===== src/rtl/pc_fetch_pkg.sv =====
// Shared types and defaults for the program-counter fetch controller.
package pc_fetch_pkg;

  localparam int unsigned PC_W_DEF  = 7;
  localparam int unsigned IDX_W_DEF = 6;
  localparam int unsigned CNT_W     = 16;

  typedef enum logic [1:0] {
    IDLE = 2'd0,
    RUN  = 2'd1,
    HALT = 2'd2
  } fetch_state_t;

  typedef logic [PC_W_DEF-1:0] pc_t;

endpackage


===== src/rtl/pc_fetch_ctrl_sat_counter16.sv =====
// 16-bit saturating event counter with synchronous clear.
// Only built when PC_FETCH_STATS_EN is defined.
`ifdef PC_FETCH_STATS_EN
module sat_counter16
  import pc_fetch_pkg::*;
(
  input  logic             clk,
  input  logic             rst_n,
  input  logic             i_clr,
  input  logic             i_en,
  output logic [CNT_W-1:0] o_count
);

  logic [CNT_W-1:0] r_count;

  // Clear beats increment; the count sticks at all-ones.
  always_ff @(posedge clk or negedge rst_n) begin
    if (!rst_n) begin
      r_count <= '0;
    end else if (i_clr) begin
      r_count <= '0;
    end else if (i_en && (r_count != '1)) begin
      r_count <= r_count + CNT_W'(1);
    end
  end

  assign o_count = r_count;

endmodule
`endif


===== src/rtl/pc_fetch_ctrl.sv =====
// Next-PC stage with IDLE/RUN/HALT control, feeding and consuming the branch-target LUT.
// Optional retired/taken statistics counters are enabled with PC_FETCH_STATS_EN.
module pc_fetch_ctrl
  import pc_fetch_pkg::*;
#(
  parameter int unsigned PC_W     = PC_W_DEF,
  parameter int unsigned IDX_W    = IDX_W_DEF,
  parameter int unsigned START_PC = 0,
  parameter int unsigned PC_LAST  = 127
) (
  input  logic             clk,
  input  logic             rst_n,
  input  logic             start,
  input  logic             stall,
  input  logic             halt,
  input  logic             branch_en,
  input  logic             branch_cond,
  input  logic [IDX_W-1:0] branch_idx,
  input  logic [PC_W-1:0]  lut_target,
  output logic [IDX_W-1:0] lut_index,
  output logic [PC_W-1:0]  pc,
  output logic             running,
  output logic             done,
  output logic             pc_oob,
  output logic [CNT_W-1:0] instr_count,
  output logic [CNT_W-1:0] taken_count
);

  fetch_state_t    r_state;
  fetch_state_t    w_state_nxt;
  logic [PC_W-1:0] r_pc;
  logic [PC_W-1:0] w_pc_nxt;
  logic            r_done;
  logic            w_done_nxt;
  logic            r_pc_oob;
  logic            w_pc_oob_nxt;
  logic            w_retire;
  logic            w_taken;
  logic            w_clr;
  logic            w_br_taken;
  logic            w_at_last;

  assign w_br_taken = branch_en & branch_cond;
  assign w_at_last  = (r_pc == PC_W'(PC_LAST));

  always_ff @(posedge clk or negedge rst_n) begin
    if (!rst_n) begin
      r_state <= IDLE;
    end else begin
      r_state <= w_state_nxt;
    end
  end

  // Next state: start dominates, then halt, stall, taken branch, end-of-memory.
  always_comb begin
    w_state_nxt = r_state;
    case (r_state)
      IDLE: begin
        if (start) w_state_nxt = RUN;
      end
      RUN: begin
        if (start)                          w_state_nxt = RUN;
        else if (halt)                      w_state_nxt = HALT;
        else if (stall)                     w_state_nxt = RUN;
        else if (!w_br_taken && w_at_last)  w_state_nxt = HALT;
      end
      HALT: begin
        if (start) w_state_nxt = RUN;
      end
      default: w_state_nxt = IDLE;
    endcase
  end

  // Datapath updates and counter strobes for the current cycle.
  always_comb begin
    w_pc_nxt     = r_pc;
    w_done_nxt   = r_done;
    w_pc_oob_nxt = r_pc_oob;
    w_retire     = 1'b0;
    w_taken      = 1'b0;
    w_clr        = 1'b0;
    case (r_state)
      IDLE, HALT: begin
        if (start) begin
          w_pc_nxt     = PC_W'(START_PC);
          w_done_nxt   = 1'b0;
          w_pc_oob_nxt = 1'b0;
          w_clr        = 1'b1;
        end
      end
      RUN: begin
        if (start) begin
          w_pc_nxt     = PC_W'(START_PC);
          w_done_nxt   = 1'b0;
          w_pc_oob_nxt = 1'b0;
          w_clr        = 1'b1;
        end else if (halt) begin
          w_done_nxt = 1'b1;
          w_retire   = 1'b1;
        end else if (!stall) begin
          w_retire = 1'b1;
          if (w_br_taken) begin
            // Absolute target, loaded as-is even if beyond PC_LAST.
            w_pc_nxt = lut_target;
            w_taken  = 1'b1;
          end else if (w_at_last) begin
            w_done_nxt   = 1'b1;
            w_pc_oob_nxt = 1'b1;
          end else begin
            w_pc_nxt = r_pc + PC_W'(1);
          end
        end
      end
      default: begin
        w_pc_nxt = r_pc;
      end
    endcase
  end

  always_ff @(posedge clk or negedge rst_n) begin
    if (!rst_n) begin
      r_pc     <= '0;
      r_done   <= 1'b0;
      r_pc_oob <= 1'b0;
    end else begin
      r_pc     <= w_pc_nxt;
      r_done   <= w_done_nxt;
      r_pc_oob <= w_pc_oob_nxt;
    end
  end

  assign lut_index = branch_idx;
  assign running   = (r_state == RUN);
  assign pc        = r_pc;
  assign done      = r_done;
  assign pc_oob    = r_pc_oob;

`ifdef PC_FETCH_STATS_EN
  sat_counter16 u_instr_cnt (
    .clk     (clk),
    .rst_n   (rst_n),
    .i_clr   (w_clr),
    .i_en    (w_retire),
    .o_count (instr_count)
  );

  sat_counter16 u_taken_cnt (
    .clk     (clk),
    .rst_n   (rst_n),
    .i_clr   (w_clr),
    .i_en    (w_taken),
    .o_count (taken_count)
  );
`else
  logic w_unused_stats;
  assign w_unused_stats = ^{w_retire, w_taken, w_clr};
  assign instr_count    = '0;
  assign taken_count    = '0;
`endif

endmodule


===== config.mk =====
export PLATFORM = asap7
export DESIGN_NAME = pc_fetch_ctrl
export DESIGN_NICKNAME = d
export VERILOG_FILES = /design/src/rtl/pc_fetch_pkg.sv /design/src/rtl/pc_fetch_ctrl_sat_counter16.sv /design/src/rtl/pc_fetch_ctrl.sv
export SDC_FILE = /design/constraint.sdc
export NUM_CORES = 1
export LEC_CHECK = 0
export BUFFER_PORTS_ARGS = -buffer_cell BUFx2_ASAP7_75t_R
export CORE_AREA = 1.5 1.5 7.2 7.4
export CORNER = WC
export CTS_CLUSTER_DIAMETER = 30
export CTS_CLUSTER_SIZE = 28
export DETAILED_ROUTE_END_ITERATION = 16
export DIE_AREA = 0 0 8.7 8.9
export PLACE_DENSITY = 0.85
export SLEW_MARGIN = 20
export SYNTH_ARGS = -nofsm -noshare
export SYNTH_HDL_FRONTEND = slang
export SYNTH_HIERARCHICAL = 1
export SYNTH_MINIMUM_KEEP_SIZE = 0
export SYNTH_SLANG_ARGS = --single-unit

===== constraint.sdc =====
# times in ps, capacitances in fF
create_clock -name clk -period 1090 [get_ports clk]
set_clock_uncertainty 20 [all_clocks]
set_input_delay 0 -clock clk [delete_from_list [all_inputs] [get_ports clk]]
set_output_delay 0 -clock clk [all_outputs]
set_load 0.5 [all_outputs]

== After elaboration in Yosys (flattened, before gate mapping) ==
Index checks and enable logic that the tools add are counted.
Widths: inputs -> output; s select.

* Flip-flop bits (word level): 11
* Bits of input ports: 20
* Output and inout port bits: 48
* Word-level logic and storage cells: 51

* $add $sub $neg: 1
* Eq/ne operators: 13
* Multiplexer cells: 23
* Bitwise logic cells: 1
* Reduce and logical (&&, ||, !) cells: 9

{| class="wikitable"
|+ Operator list
! kind !! number
|-
| $mux 7 || 6
|-
| $pmux 7 s2 || 1
|-
| $ne 4x4->1 const B || 3
|-
| $mux 2 || 5
|-
| $reduce_and 5->1 || 2
|-
| $ne 3x3->1 const B || 3
|-
| $mux 1 || 8
|-
| $add 7x1->7 const B || 1
|-
| $eq 7x7->1 const B || 1
|-
| $reduce_and 6->1 || 1
|-
| $ne 5x4->1 const B || 1
|-
| $ne 4x3->1 const B || 1
|-
| $pmux 1 s2 || 2
|-
| $pmux 2 s2 || 1
|-
| $ne 3x2->1 const B || 1
|-
| $eq 2x1->1 const B || 1
|-
| $eq 2x2->1 const B || 1
|-
| $logic_not 2->1 || 1
|-
| $ne 2x1->1 const B || 1
|-
| $reduce_and 2->1 || 1
|-
| $reduce_bool 2->1 || 1
|-
| $reduce_or 2->1 || 1
|-
| $and 1x1->1 || 1
|-
| $logic_and 1x1->1 || 1
|-
| $logic_not 1->1 || 1
|}

== Logic depth before layout (Yosys ltp) ==
* Word-level depth: 8
* Gate-level depth with buffers: 6
* Gate-level depth less buffers: 4

== Worst setup path before layout ==
Ideal clock, no wire load.

* Path kind: flip-flop to flip-flop
* Start: reg r_pc[1] (netlist: pc[1])
* End: reg r_done (netlist: done)
* Library setup time: 40.4 ps
* Arrival time: 386.3 ps
* Required time: 1029.6 ps
* Path slack: 643.3 ps
* Stages on the path, launching flop included: 7
* Buffers on the path: 2
* Period minus slack after synthesis: 446.7 ps
* Cells stage by stage: DFFASRHQNx1 -> BUFx6f -> OR4x1 -> OR5x2 -> BUFx6f -> AO221x1 -> AOI21x1

* Cells in the longest elaborated chain, start to end: 3

{| class="wikitable"
|+ RTL lines
! what !! RTL line !! source
|-
| start, declared || pc_fetch_ctrl.sv:31 || <nowiki>logic [PC_W-1:0] r_pc;</nowiki>
|-
| start signal, assigned || pc_fetch_ctrl.sv:126 || <nowiki>r_pc <= w_pc_nxt;</nowiki>
|-
| $eq 7x7->1 || pc_fetch_ctrl.sv:44 || <nowiki>assign w_at_last = (r_pc == PC_W'(PC_LAST));</nowiki>
|-
| $ne 4x3->1 (no line) || -- ||
|-
| $reduce_and 5->1 (no line) || -- ||
|-
| end signal, assigned || pc_fetch_ctrl.sv:127 || <nowiki>r_done <= w_done_nxt;</nowiki>
|-
| end, declared || pc_fetch_ctrl.sv:33 || <nowiki>logic r_done;</nowiki>
|}

Every way passes these cells.
A chain may end at the register's enable or synchronous reset.

== Worst setup path after layout ==
* Start: reg r_pc[1] (netlist: pc[1])
* End: reg r_pc[2] (netlist: pc[2])

* Cells in the longest elaborated chain, start to end: 7
* Elaborated cells on any way between the ends: 10
* Classes of those cells: add/sub: 1; eq/ne: 2; mux: 6; reduce/logical: 1

{| class="wikitable"
|+ RTL lines
! what !! RTL line !! source
|-
| $add 7x1->7 || pc_fetch_ctrl.sv:110 || <nowiki>w_pc_nxt = r_pc + PC_W'(1);</nowiki>
|-
| $mux 7 || pc_fetch_ctrl.sv:106 || <nowiki>end else if (w_at_last) begin</nowiki>
|-
| $mux 7 || pc_fetch_ctrl.sv:102 || <nowiki>if (w_br_taken) begin</nowiki>
|-
| $mux 7 || pc_fetch_ctrl.sv:100 || <nowiki>end else if (!stall) begin</nowiki>
|-
| $mux 7 || pc_fetch_ctrl.sv:97 || <nowiki>end else if (halt) begin</nowiki>
|-
| $mux 7 || pc_fetch_ctrl.sv:92 || <nowiki>if (start) begin</nowiki>
|-
| $pmux 7 s2 || pc_fetch_ctrl.sv:82 || <nowiki>case (r_state)</nowiki>
|}

Several ways; a longest one is shown, not always the timed one. The select of a mux whose other input is x is not followed.

==> out/qor.txt <==
CELLS AND AREA
------------------------------------------------------------------------------------------
Post-layout instance count excluding filler cells                                      217
Post-route cell area                                                              18.2 µm²
Final antenna diode count                                                                0
Final Net Count                                                                        196
Signed area change from the synthesized netlist to the final layout                  19.0%
Proportion of layout cells with a drive suffix above 1                               34.9%
Layout Utilization                                                                   56.5%

SYNTH
------------------------------------------------------------------------------------------
Number of distinct standard cells referenced by the synthesized netlist                 29
Area of the mapped netlist                                                        15.3 µm²
Synth Register Bits                                                                     11
Number of cells produced by synthesis                                                  133
Xor-xnor portion of the synthesized cell area                                           0%
Dominant combinational cell family by area after synthesis                    buffers and inverters
Count of synthesis-stage warnings from yosys                                            32
Part of the Yosys area used for sequential elements                                  27.3%
FFs w/ async S/R, synth                                                               100%
Ys flop type                                                                  DFFASRHQNx1_ASAP7_75t_R
Simple-gate share of the synthesized area                                            21.3%
Mapped Avg Cell Area                                                             0.115 µm²
Adder-cell share of the synthesized area                                                0%
Area fraction in compound gates after synthesis                                      24.1%

GLOBAL ROUTE
------------------------------------------------------------------------------------------
Routing layer with the top usage in global route                                        M3
Largest net degree at the start of global routing                                       14
Total routing usage reported by global routing                                       5.52%
Grt ovf                                                                                  0
Global-route wire length before repair                                              558 µm
Vias in the first global route                                                        1188
M2 GRT Util                                                                          10.0%
M4 track demand over resource in global routing                                      4.22%
M3 usage                                                                             10.7%

DETAILED ROUTING
------------------------------------------------------------------------------------------
Routed WL per cell                                                                 1.63 µm
Drt total wl                                                                        354 µm
Detailed-route vias per instance                                                      5.50
Routed via count                                                                      1194
Number of iterations in the first detailed-routing pass                                  2
# DRC                                                                                    0
Iteration-0 DRC Markers                                                                 60
Final antenna-violating net count                                                        0

PLACE
------------------------------------------------------------------------------------------
Quantity of I/O buffers inserted on ports                                               23
Detailed-placement wirelength estimate                                              276 µm
Placed standard-cell area                                                         16.5 µm²
DP Worst Slack                                                                      610 ps
GPL Wtd Cong                                                                         0.497
Instance count after placement with tap cells included                                 194

SETUP PATH
------------------------------------------------------------------------------------------
Number of cells on the worst reg-to-reg path                                             4
Kind of critical path                                                         flip-flop to flip-flop
CP required                                                                        1100 ps
CP arrival                                                                          495 ps
Peak per-stage delay on the critical path                                           136 ps
Worst setup SP type                                                              flip-flop
Start point of the critical path                                              pc[1]$_DFFE_PN0P_
CP Capture Type                                                                  flip-flop
Startpoint of the worst register-to-register path                             pc[1]$_DFFE_PN0P_
Slowest-stage cell, CP                                                        DFFASRHQNx1_ASAP7_75t_R
End of the critical path                                                      pc[2]$_DFFE_PN0P_
Reg-to-reg setup timing slack                                                       605 ps
Worst r2r dst                                                                 pc[2]$_DFFE_PN0P_
Cells along the critical path                                                 OR4x1 -> OR5x2 -> AOI21x1 -> OA211x2
CP Max Fanout                                                                           12

STA
------------------------------------------------------------------------------------------
Share of the clock period used by the worst path                                     44.5%
Minimum clock period after layout                                                   485 ps
Endpoints failing setup                                                                  0
Max transition margin                                                                51.4%
Worst hold margin                                                                -0.281 ps
Final setup margin                                                                  605 ps
Setup TNS after final layout                                                          0 ps
Unrepaired setup endpoints after global routing                                         no
Maximum operating frequency                                                       2060 MHz
Final Max Slew Viols                                                                     0
Hold Violations, Final                                                                   3
Actual slew at the worst max-slew pin                                               155 ps

RUN
------------------------------------------------------------------------------------------
Number of maximum-capacitance violations                                                 0

FLOORPLAN
------------------------------------------------------------------------------------------
Die height                                                                         8.90 µm
Num ports                                                                               68
Placeable Area                                                                    32.1 µm²
Starting utilization of the core area                                                47.5%
Number of standard-cell rows in the floorplan                                           21
Die Footprint                                                                     77.4 µm²
Width of the chip                                                                  8.70 µm

CLOCK TREE
------------------------------------------------------------------------------------------
Post-CTS setup buffer count                                                              0
Maximum clock insertion buffer count                                                     2
Worst skew pair latency                                                              58 ps
Quantity of hold-fixing buffers added after cts                                         19
Clock tree sinks                                                                        11
Post-cts resize count                                                                    0
CTS tree                                                                              done
Root Buffer                                                                   BUFx2_ASAP7_75t_R
Number of buffers created by CTS                                                         3
Clock edge transition at the registers on the reported setup and hold paths          28 ps
H-tree levels                                                                            1

POWER
------------------------------------------------------------------------------------------
Leakage power of the design                                                         159 nW
Peak VDD IR                                                                     0.000789 V
PnR Total Power                                                                    19.6 µW
Total power per unit cell area                                                 1080 nW/µm²

OUTCOME
------------------------------------------------------------------------------------------
Outcome                                                                       complete, but fails checks
Failing checks                                                                 hold timing

MIN PATH
------------------------------------------------------------------------------------------
Class of the most critical hold timing path                                   primary input to output port

## synthesized netlist by cell type, types with 3 or more instances
cell type                 n  area (µm²)
NAND2x1_ASAP7_75t_R       3       0.262
AO221x1_ASAP7_75t_R       3       0.437
AND2x2_ASAP7_75t_R        3       0.262
AND3x1_ASAP7_75t_R        8       0.700
AOI21x1_ASAP7_75t_R       3       0.350
AO21x1_ASAP7_75t_R        5       0.437
OA211x2_ASAP7_75t_R       5       0.583
OR3x1_ASAP7_75t_R         6       0.525
BUFx2_ASAP7_75t_R        42        3.06
INVx1_ASAP7_75t_R        14       0.612
NOR2x1_ASAP7_75t_R        5       0.437
DFFASRHQNx1_ASAP7_75t_R  11        4.17
AND4x1_ASAP7_75t_R        3       0.306
## routing by layer
layer / wire length [µm] / part of all wire (%)
M3: 165 / 47
M6: 0 / 0
M5: 33 / 9.3
M7: 0 / 0
M4: 48 / 14
M2: 106 / 30
## kinds of logic (layout without fill, tap and decap cells)
family / count (synthesis) / in the layout
simple gates: 34 / 34
flops: 11 / 11
other cells: 2 / 43
buf+inv: 59 / 60
compound gates: 27 / 27
## power by group
part	switching (mW)	leakage (nW)	total (mW)	internal (mW)
Clock	0.00280	3.77	0.00569	0.00288
Sequential	0.000696	21.8	0.00719	0.00647
Combinational	0.00335	133	0.00673	0.00325
Total	0.00685	159	0.0196	0.0126
## cell usage in the layout (no fill, tap or decap)
cell / Yosys / final
BUFx2_ASAP7_75t_R: 42 / 46
TIELOx1_ASAP7_75t_R: 1 / 32
INVx1_ASAP7_75t_R: 14 / 14
DFFASRHQNx1_ASAP7_75t_R: 11 / 11
TIEHIx1_ASAP7_75t_R: 1 / 11
AND3x1_ASAP7_75t_R: 8 / 8
OR3x1_ASAP7_75t_R: 6 / 6
AO21x1_ASAP7_75t_R: 5 / 5
NOR2x1_ASAP7_75t_R: 5 / 5
OA211x2_ASAP7_75t_R: 5 / 5
AND2x2_ASAP7_75t_R: 3 / 3
AND4x1_ASAP7_75t_R: 3 / 3
AO221x1_ASAP7_75t_R: 3 / 3
AOI21x1_ASAP7_75t_R: 3 / 3
NAND2x1_ASAP7_75t_R: 3 / 3
OR5x2_ASAP7_75t_R: 2 / 2
AO31x2_ASAP7_75t_R: 2 / 2
AND5x1_ASAP7_75t_R: 2 / 2
AOI211x1_ASAP7_75t_R: 2 / 2
AO32x1_ASAP7_75t_R: 2 / 2
OR4x1_ASAP7_75t_R: 1 / 1
NOR3x1_ASAP7_75t_R: 1 / 1
OA21x2_ASAP7_75t_R: 1 / 1
AO211x2_ASAP7_75t_R: 1 / 1
AOI221x1_ASAP7_75t_R: 1 / 1
OA22x2_ASAP7_75t_R: 1 / 1
AO22x1_ASAP7_75t_R: 1 / 1
## worst max-delay path, delay by kind of cell (launching register included)
family	cells	cell delay (ps)
AND/OR/NAND/NOR	2	201
flip-flops	1	136
AO/OA/AOI/OAI	2	99
## area by class of cell
| type | count | area [µm²] |
|---|---|---|
| Fill cell | 165 | 14.0 |
| Clock buffer | 4 | 0.292 |
| Multi-Input combinational cell | 61 | 6.93 |
| Timing Repair Buffer | 42 | 3.06 |
| Inverter | 14 | 0.612 |
| Tap cell | 42 | 1.22 |
| Sequential cell | 11 | 4.17 |
| Tie cell | 43 | 1.88 |
## worst min-delay path by stage
stage             startpoint                to  slack [ps]  depth (start not counted)
6_report       branch_idx[1]      lut_index[1]        -0.3                          1
5_1_grt        branch_idx[3]      lut_index[3]         0.8                          1
4_1_cts        branch_idx[5]      lut_index[5]         0.3                          1
3_5_place_dp   branch_idx[3]      lut_index[3]         -20                          0
3_3_place_gp   branch_idx[3]      lut_index[3]         -20                          0
2_1_floorplan          rst_n  done$_DFFE_PN0P_         -48                          0
## state kept, by name, summed over array words and instances (netlist names)
register  cells
done          1
pc            7
pc_oob        1
r_state       2
Note: power is estimated with default switching activity, not from simulation.
